`src/rtl/mips_accel_pkg.sv`:
```
// Shared constants for the MIPS accelerator datapath blocks.
package mips_accel_pkg;
  localparam int WORD_W    = 32;
  localparam int BUF_DEPTH = 2;
  localparam int CNT_W     = 16;
  localparam int OCC_W     = $clog2(BUF_DEPTH + 1);
endpackage

```
`src/rtl/demux_out_buf.sv`:
```
// Two-entry circular output buffer; push visible on head after one edge.
// Pushes while full and pops while empty are ignored; head reads 0 when empty.
module demux_out_buf
  import mips_accel_pkg::*;
#(
  parameter int WIDTH = WORD_W
) (
  input  logic             clk,
  input  logic             rst,
  input  logic             push,
  input  logic [WIDTH-1:0] push_data,
  input  logic             pop,
  output logic [OCC_W-1:0] count,
  output logic             head_vld,
  output logic [WIDTH-1:0] head_data
);

  localparam logic [OCC_W-1:0] FULL = OCC_W'(BUF_DEPTH);

  logic [WIDTH-1:0] mem [BUF_DEPTH];
  logic             wr_ptr;
  logic             rd_ptr;
  logic             do_push;
  logic             do_pop;

  assign do_push = push && (count < FULL);
  assign do_pop  = pop && (count != '0);

  // Depth is two, so a 1-bit pointer toggle is the 1 -> 0 wrap.
  always_ff @(posedge clk) begin
    if (rst) begin
      wr_ptr <= 1'b0;
      rd_ptr <= 1'b0;
      count  <= '0;
      for (int i = 0; i < BUF_DEPTH; i++) begin
        mem[i] <= '0;
      end
    end else begin
      if (do_push) begin
        mem[wr_ptr] <= push_data;
        wr_ptr      <= ~wr_ptr;
      end
      if (do_pop) begin
        rd_ptr <= ~rd_ptr;
      end
      case ({do_push, do_pop})
        2'b10:   count <= count + 1'b1;
        2'b01:   count <= count - 1'b1;
        default: count <= count;
      endcase
    end
  end

  assign head_vld  = (count != '0);
  assign head_data = head_vld ? mem[rd_ptr] : '0;

endmodule

```
`src/rtl/demux_1_to_2.sv`:
```
// 1-to-2 demux with 2-deep per-port buffers, 1-cycle latency; IN_READY stalls on the
// selected buffer's occupancy only. Optional transfer counters under DEMUX_STATS_EN.
module demux_1_to_2
  import mips_accel_pkg::*;
#(
  parameter int WIDTH = WORD_W,
  parameter int DEPTH = BUF_DEPTH
) (
  input  logic             CLK,
  input  logic             RST,
  input  logic             IN_VALID,
  output logic             IN_READY,
  input  logic             IN_SEL,
  input  logic [WIDTH-1:0] IN_DATA,
  output logic             A_VALID,
  input  logic             A_READY,
  output logic [WIDTH-1:0] A_DATA,
  output logic             B_VALID,
  input  logic             B_READY,
  output logic [WIDTH-1:0] B_DATA
`ifdef DEMUX_STATS_EN
  ,
  output logic [CNT_W-1:0] CNT_A,
  output logic [CNT_W-1:0] CNT_B
`endif
);

  if (DEPTH != BUF_DEPTH) begin : g_bad_depth
    $error("demux_1_to_2 supports only DEPTH == 2");
  end

  localparam logic [OCC_W-1:0] FULL = OCC_W'(BUF_DEPTH);

  logic [OCC_W-1:0] cnt_a;
  logic [OCC_W-1:0] cnt_b;
  logic             push_a;
  logic             push_b;
  logic             pop_a;
  logic             pop_b;

  // No pop credit: a full buffer refuses even if its consumer drains this edge.
  assign IN_READY = IN_SEL ? (cnt_b < FULL) : (cnt_a < FULL);

  assign push_a = IN_VALID && IN_READY && !IN_SEL;
  assign push_b = IN_VALID && IN_READY && IN_SEL;
  assign pop_a  = A_VALID && A_READY;
  assign pop_b  = B_VALID && B_READY;

  demux_out_buf #(.WIDTH(WIDTH)) u_buf_a (
    .clk       (CLK),
    .rst       (RST),
    .push      (push_a),
    .push_data (IN_DATA),
    .pop       (pop_a),
    .count     (cnt_a),
    .head_vld  (A_VALID),
    .head_data (A_DATA)
  );

  demux_out_buf #(.WIDTH(WIDTH)) u_buf_b (
    .clk       (CLK),
    .rst       (RST),
    .push      (push_b),
    .push_data (IN_DATA),
    .pop       (pop_b),
    .count     (cnt_b),
    .head_vld  (B_VALID),
    .head_data (B_DATA)
  );

`ifdef DEMUX_STATS_EN
  always_ff @(posedge CLK) begin
    if (RST) begin
      CNT_A <= '0;
      CNT_B <= '0;
    end else begin
      if (push_a) CNT_A <= CNT_A + 1'b1;
      if (push_b) CNT_B <= CNT_B + 1'b1;
    end
  end
`endif

endmodule

```
`config.mk`:
```
export PLATFORM = ihp-sg13g2
export DESIGN_NAME = demux_1_to_2
export DESIGN_NICKNAME = d
export VERILOG_FILES = /design/src/rtl/mips_accel_pkg.sv /design/src/rtl/demux_out_buf.sv /design/src/rtl/demux_1_to_2.sv
export SDC_FILE = /design/constraint.sdc
export NUM_CORES = 1
export LEC_CHECK = 0
export BUFFER_PORTS_ARGS = -buffer_cell sg13g2_buf_2
export CORE_MARGIN = 35
export CORE_UTILIZATION = 45
export DETAILED_ROUTE_END_ITERATION = 16
export GPL_TIMING_DRIVEN = 0
export PLACE_DENSITY = 0.63
export SLEW_MARGIN = 5
export SYNTH_ARGS = -nofsm -noshare
export SYNTH_HDL_FRONTEND = slang
export SYNTH_HIERARCHICAL = 1
export SYNTH_SLANG_ARGS = --single-unit
```
`constraint.sdc`:
```
create_clock -name CLK -period 2.2 [get_ports CLK]
set_clock_uncertainty 0.1 [all_clocks]
set_input_delay 0.33 -clock CLK [delete_from_list [all_inputs] [get_ports CLK]]
set_output_delay 0.33 -clock CLK [all_outputs]
set_load 0.005 [all_outputs]
```
==> results of run 1 <==
==> layout make-up <==
cell class | instances | area [um^2] | share of cell area (%)
clock buffer | 49 | 1500 | 8.61
multi-input combinational | 618 | 5660 | 32.4
sequential | 138 | 6760 | 38.7
buffer | 88 | 922 | 5.28
inverter | 4 | 29.0 | 0.166
clock inverter | 10 | 54.4 | 0.312
timing repair buffer | 185 | 1530 | 8.76
tie | 138 | 1000 | 5.74
==> stage by stage <==
| stage | area, um^2 | hold slack [ps] | util [%] | setup WS, ps |
|---|---|---|---|---|
| 2_1_floorplan | 14400 | 178 | - | 905 |
| 3_3_place_gp | 15300 | 186 | 53.4 | 560 |
| 3_5_place_dp | 15900 | 190 | 55.5 | 155 |
| 4_1_cts | 17500 | 62.5 | 60.9 | 121 |
| 5_1_grt | 17500 | 59.0 | 60.9 | 17.1 |
| 6_report | 17500 | 85.8 | 60.9 | 159 |
==> sequential cells by signal (all words and copies together) (netlist names), named ones only <==
signal	count
u_buf_a/count	2
u_buf_a/mem	64
u_buf_a/rd_ptr	1
u_buf_a/wr_ptr	1
u_buf_b/count	2
u_buf_b/mem	64
u_buf_b/rd_ptr	1
u_buf_b/wr_ptr	1
==> Yosys cell counts (2+ instances only) <==
master	number
nand3_1	64
and2_1	3
xor2_1	2
xnor2_1	2
a22oi_1	2
nand2_1	128
nand3b_1	66
mux2_1	2
buf_1	44
buf_2	30
dfrbpq_1	138
o21ai_1	68
inv_1	2
tiehi	2
nor2_1	10
nor2b_2	2
nor2b_1	4
buf_8	14
nand2b_1	68
a21oi_1	194
==> power breakdown <==
group | switching, W | total, W | internal (W)
sequential | 0.0000289 | 0.00355 | 0.00352
clock | 0.000938 | 0.00311 | 0.00217
combinational | 0.000344 | 0.000555 | 0.000211
==> cell families after synthesis <==
kind of cell / share of synthesized area, %
other: 0.108
buffers and inverters: 7.10
AOI/OAI and AO/OA: 18.0
muxes: 0.271
xor gates and xnor gates: 0.434
and+or+nand+nor: 23.5
DFF: 50.5
==> critical path, stage by stage (launching register included) <==
cell and delay (ps):
dfrbpq_1 170, buf_1 150, nor2_1 260, buf_1 200, buf_1 230, a21oi_1 120, buf_2 110
==> routing by layer <==
metal | global-route usage (%) | up-vias
Metal1 | - | 3639
Metal2 | 18.9 | 3160
Metal3 | 14.2 | 114
Metal4 | 0 | 0
Metal5 | 0 | -
==> worst max path at each step <==
stage,from,to,slack [ps],cells after the start
global route,u_buf_a/count[1]$_SDFFE_PP0P_,A_DATA[11],20,6
finish,u_buf_a/count[1]$_SDFFE_PP0P_,A_DATA[13],160,6
CTS,u_buf_a/count[1]$_SDFFE_PP0P_,A_DATA[11],120,6
global placement,u_buf_a/count[1]$_SDFFE_PP0P_,u_buf_a/count[0]$_SDFFE_PP0P_,560,7
detailed placement,IN_SEL,u_buf_a/mem[1][14]$_SDFFCE_PN0P_,150,9
floorplan,u_buf_a/count[1]$_SDFFE_PP0P_,u_buf_a/count[0]$_SDFFE_PP0P_,900,7
==> impl_metrics.py, run 1 <==
metrics = {
    "outcome": {
        "status": "complete, but fails checks",
        "violations": "max-fanout violations",
    },
    "cells_and_area": {
        "final_cell_mix": "194 x a21oi_1, 138 x dfrbpq_1, 138 x tiehi, 133 x buf_2, 128 x nand2_1",
        "finalNonFillerCells": 1230,
        "fin_nets": 1260,
        "drive_gt1_share_pct": 16.4,
        "areaGrowthSynthToFinish_pct": 30.4,
        "diodes": 0,
        "final_common_cell": "a21oi_1",
        "num-fill-cells": 1570,
    },
    "synth": {
        "synth-warning-count": 5,
        "avgSynthCellArea_um2": 15.7,
        "synthFlopType": "dfrbpq_1",
        "synthDominantCellAreaShare_pct": 50.5,
        "synth_cells": 850,
        "ys_seq_elements": 138,
        "synth_area_leaders": "dfrbpq_1 51%, a21oi_1 13%, nand2_1 6.9%",
        "yosysTopAreaCell": "dfrbpq_1",
        "synth.cell_area_um2": 13400,
        "synth.yosys.seq_area_share_pct": 50.5,
        "ys_types": 25,
    },
    "route": {
        "vias_per_cell": 5.62,
        "drt_first_pass_iters": 7,
        "vias": 6913,
        "drtAntennaViolNets": 0,
        "routedWlPerCell_um": 29.6,
        "wl_metal4_um": 871,
        "drc_errors": 0,
        "drt-initial-drc-count": 279,
        "totalWireLength_mm": 36.4,
        "wl_metal3_mm": 17.3,
        "routed.top_layer": "Metal4",
        "wl_metal2_mm": 18.2,
    },
    "die": {
        "ios": 105,
        "rows": 44,
        "die_area_um2": 58800,
        "dieWidth_um": 242,
        "taps": 0,
        "start_util_pct": 46.7,
        "die-height_um": 242,
        "coreArea_um2": 28700,
    },
    "clock_network": {
        "cts_tree": "done",
        "ctsResizeCount": 0,
        "numCtsBuffers": 49,
        "cts_sinks": 138,
        "root_buffer": "buf_8",
        "cts_setup_buffers": 0,
        "clk_pin_slew_ps": 20,
        "ctsHoldBuffers": 0,
        "htree_num_levels": 5,
        "insertion_delay_ps": 370,
        "cts_buffer_depth": 3,
    },
    "placed_design": {
        "gp_congestion": 0.523,
        "portBuffers": 103,
        "hpwl_mm": 29.0,
        "dp.cells": 1171,
    },
    "sta": {
        "hold_viol_final": 0,
        "setup_tns_ps": 0,
        "rsz0062_at_grt": "no",
        "maxSlewViolCount": 0,
        "max_slew_margin_pct": 87.6,
        "tightest_slew_ps": 311,
        "fmax_ghz": 0.490,
        "setup-violations-final": 0,
        "layout_min_cycle_time_ps": 2040,
        "min_period_over_period_pct": 92.8,
        "fanout_violations": 1,
    },
    "grt": {
        "grt_pass1_wl_mm": 53.4,
        "grt_antenna_before_repair": 0,
        "grt_pass1_vias": 7165,
        "grt_max_degree": 17,
        "grt_use_total_pct": 8.16,
        "grt_overflow": 0,
    },
    "worst_setup_path": {
        "endpoint_kind": "output port",
        "rr_worst_depth": 9,
        "cp-start-kind": "flop",
        "required_ps": 1770,
        "setup.worst_path.class": "flop to output port",
        "worstPathMaxFanout": 8,
        "reg2reg_slack_ps": 210,
        "worstReg2RegStart": "u_buf_a/count[1]$_SDFFE_PP0P_",
        "rr_endpoint": "u_buf_a/mem[1][15]$_SDFFCE_PN0P_",
        "cp.arrival_ps": 1610,
    },
    "power": {
        "leakagePower_nw": 793,
        "power_w": 0.00721,
        "ir_drop_mv": 9.78,
        "power.density_nw_per_um2": 413,
    },
    "flow_run": {
        "max_cap_viol_count": 0,
    },
    "min_path": {
        "holdPathEnd": "u_buf_b/mem[1][15]$_SDFFCE_PN0P_",
        "worstHoldPathType": "primary input to flop",
        "hold_start": "IN_DATA[15]",
        "min_path_cells": 3,
    },
}
Power figures use the tool's default switching activity.
==> run 2, diff against run 1 <==
GPL_TIMING_DRIVEN = unset   (was 0)
==> impl_metrics.py, run 2 (same netlist as run 1, synthesis figures left out) <==
metrics = {
    "grt": {
        "grt_antenna_before_repair": 0,
        "grt_pass1_wl_mm": 46.3,
        "grt_max_degree": 17,
        "grt_use_total_pct": 6.84,
        "grt_overflow": 0,
        "grt_pass1_vias": 6813,
    },
    "placed_design": {
        "gp_congestion": 0.521,
        "hpwl_mm": 23.7,
        "portBuffers": 104,
    },
    "clock_network": {
        "cts_tree": "done",
        "numCtsBuffers": 49,
        "clk_pin_slew_ps": 30,
        "htree_num_levels": 5,
        "ctsResizeCount": 0,
        "ctsHoldBuffers": 0,
        "cts_buffer_depth": 3,
        "cts_setup_buffers": 0,
        "insertion_delay_ps": 370,
        "root_buffer": "buf_8",
        "cts_sinks": 138,
    },
    "flow_run": {
        "max_cap_viol_count": 0,
    },
    "cells_and_area": {
        "final_cell_mix": "194 x a21oi_1, 138 x dfrbpq_1, 138 x tiehi, 128 x nand2_1, 117 x buf_1",
        "diodes": 0,
        "final_common_cell": "a21oi_1",
        "fin_nets": 1219,
        "top_regs": "u_buf_a/mem: 64 flops, u_buf_b/mem: 64 flops",
        "drive_gt1_share_pct": 14.3,
        "areaGrowthSynthToFinish_pct": 26.3,
    },
    "die": {
        "coreArea_um2": 28700,
        "start_util_pct": 46.7,
        "dieWidth_um": 242,
        "die-height_um": 242,
        "rows": 44,
        "taps": 0,
        "die_area_um2": 58800,
        "ios": 105,
    },
    "worst_setup_path": {
        "reg2reg_slack_ps": 560,
        "rr_worst_depth": 7,
        "rr_endpoint": "u_buf_b/mem[1][8]$_SDFFCE_PN0P_",
        "cp.arrival_ps": 1490,
        "endpoint_kind": "output port",
        "worstPathMaxFanout": 8,
        "cp-start-kind": "flop",
        "required_ps": 1770,
        "worstReg2RegStart": "u_buf_b/count[1]$_SDFFE_PP0P_",
        "setup.worst_path.class": "flop to output port",
    },
    "power": {
        "ir_drop_mv": 6.52,
        "leakagePower_nw": 806,
        "power_w": 0.00711,
        "power.density_nw_per_um2": 420,
    },
    "sta": {
        "rsz0062_at_grt": "no",
        "min_period_over_period_pct": 87.2,
        "maxSlewViolCount": 0,
        "hold_viol_final": 0,
        "max_slew_margin_pct": 84.2,
        "fmax_ghz": 0.522,
        "setup_tns_ps": 0,
        "layout_min_cycle_time_ps": 1920,
        "fanout_violations": 1,
        "tightest_slew_ps": 397,
        "setup-violations-final": 0,
    },
    "route": {
        "totalWireLength_mm": 30.6,
        "drt-initial-drc-count": 353,
        "vias_per_cell": 5.65,
        "drt_first_pass_iters": 4,
        "drtAntennaViolNets": 0,
        "vias": 6723,
        "drc_errors": 0,
        "routedWlPerCell_um": 25.7,
    },
    "min_path": {
        "min_path_cells": 3,
        "worstHoldPathType": "primary input to flop",
        "hold_start": "IN_DATA[17]",
        "holdPathEnd": "u_buf_a/mem[1][17]$_SDFFCE_PN0P_",
    },
    "outcome": {
        "violations": "max-fanout violations",
        "status": "complete, but fails checks",
    },
}
run 2: cell count changes in the layout (fill, tap and decap cells not counted), sizes merged:
| cell | before | now |
|---|---|---|
| buf | 322 | 281 |
run 2: critical path: stages (launching register included):
cell      delay, ps
dfrbpq_1        220
nor2_1          280
buf_1           250
buf_1           210
a21oi_1          70
buf_2            90
run 2: power by group:
part	switching [W]	internal [W]
combinational	0.000285	0.000168
clock	0.000933	0.00217
sequential	0.0000351	0.00352
run 2: per-stage QoR:
stage / instances / hold WS [ps] / worst slack (ps) / util [%] / area [um^2]
finish: 1189 / 77.1 / 282 / 59.0 / 16900
global route: 1189 / 58.2 / 101 / 59.0 / 16900
CTS: 1189 / 51.7 / 228 / 59.0 / 16900
detailed placement: 1130 / 190 / 479 / 53.6 / 15300
global placement: 1130 / 187 / 506 / 53.6 / 15300
floorplan: 986 / 178 / 905 / - / 14400
run 2: cell type report:
class	count	area, um^2
Timing Repair Buffer	232	1900
Clock buffer	49	1500
Multi-Input combinational cell	618	5660
Clock inverter	10	54.4
Fill cell	1617	11800
Sequential cell	138	6760
Inverter	4	29.0
Tie cell	138	1000
run 2: metal layers:
metal	wire, um	vias to the layer above	global-route usage [%]
Metal4	386	0	0
Metal2	17000	3077	17.4
Metal5	0	-	0
Metal3	13200	88	10.7
Metal1	-	3558	-
run 2: how the worst max path moves through the flow:
| stage | startpoint | end | slack [ps] |
|---|---|---|---|
| finish | u_buf_b/count[1]$_SDFFE_PP0P_ | B_DATA[2] | 280 |
| global route | u_buf_b/count[1]$_SDFFE_PP0P_ | B_DATA[3] | 100 |
| CTS | u_buf_b/count[1]$_SDFFE_PP0P_ | B_DATA[4] | 230 |
| detailed placement | IN_SEL | u_buf_a/mem[1][16]$_SDFFCE_PN0P_ | 480 |
| global placement | IN_SEL | u_buf_b/mem[1][20]$_SDFFCE_PN0P_ | 510 |
| floorplan | u_buf_a/count[1]$_SDFFE_PP0P_ | u_buf_a/count[0]$_SDFFE_PP0P_ | 900 |
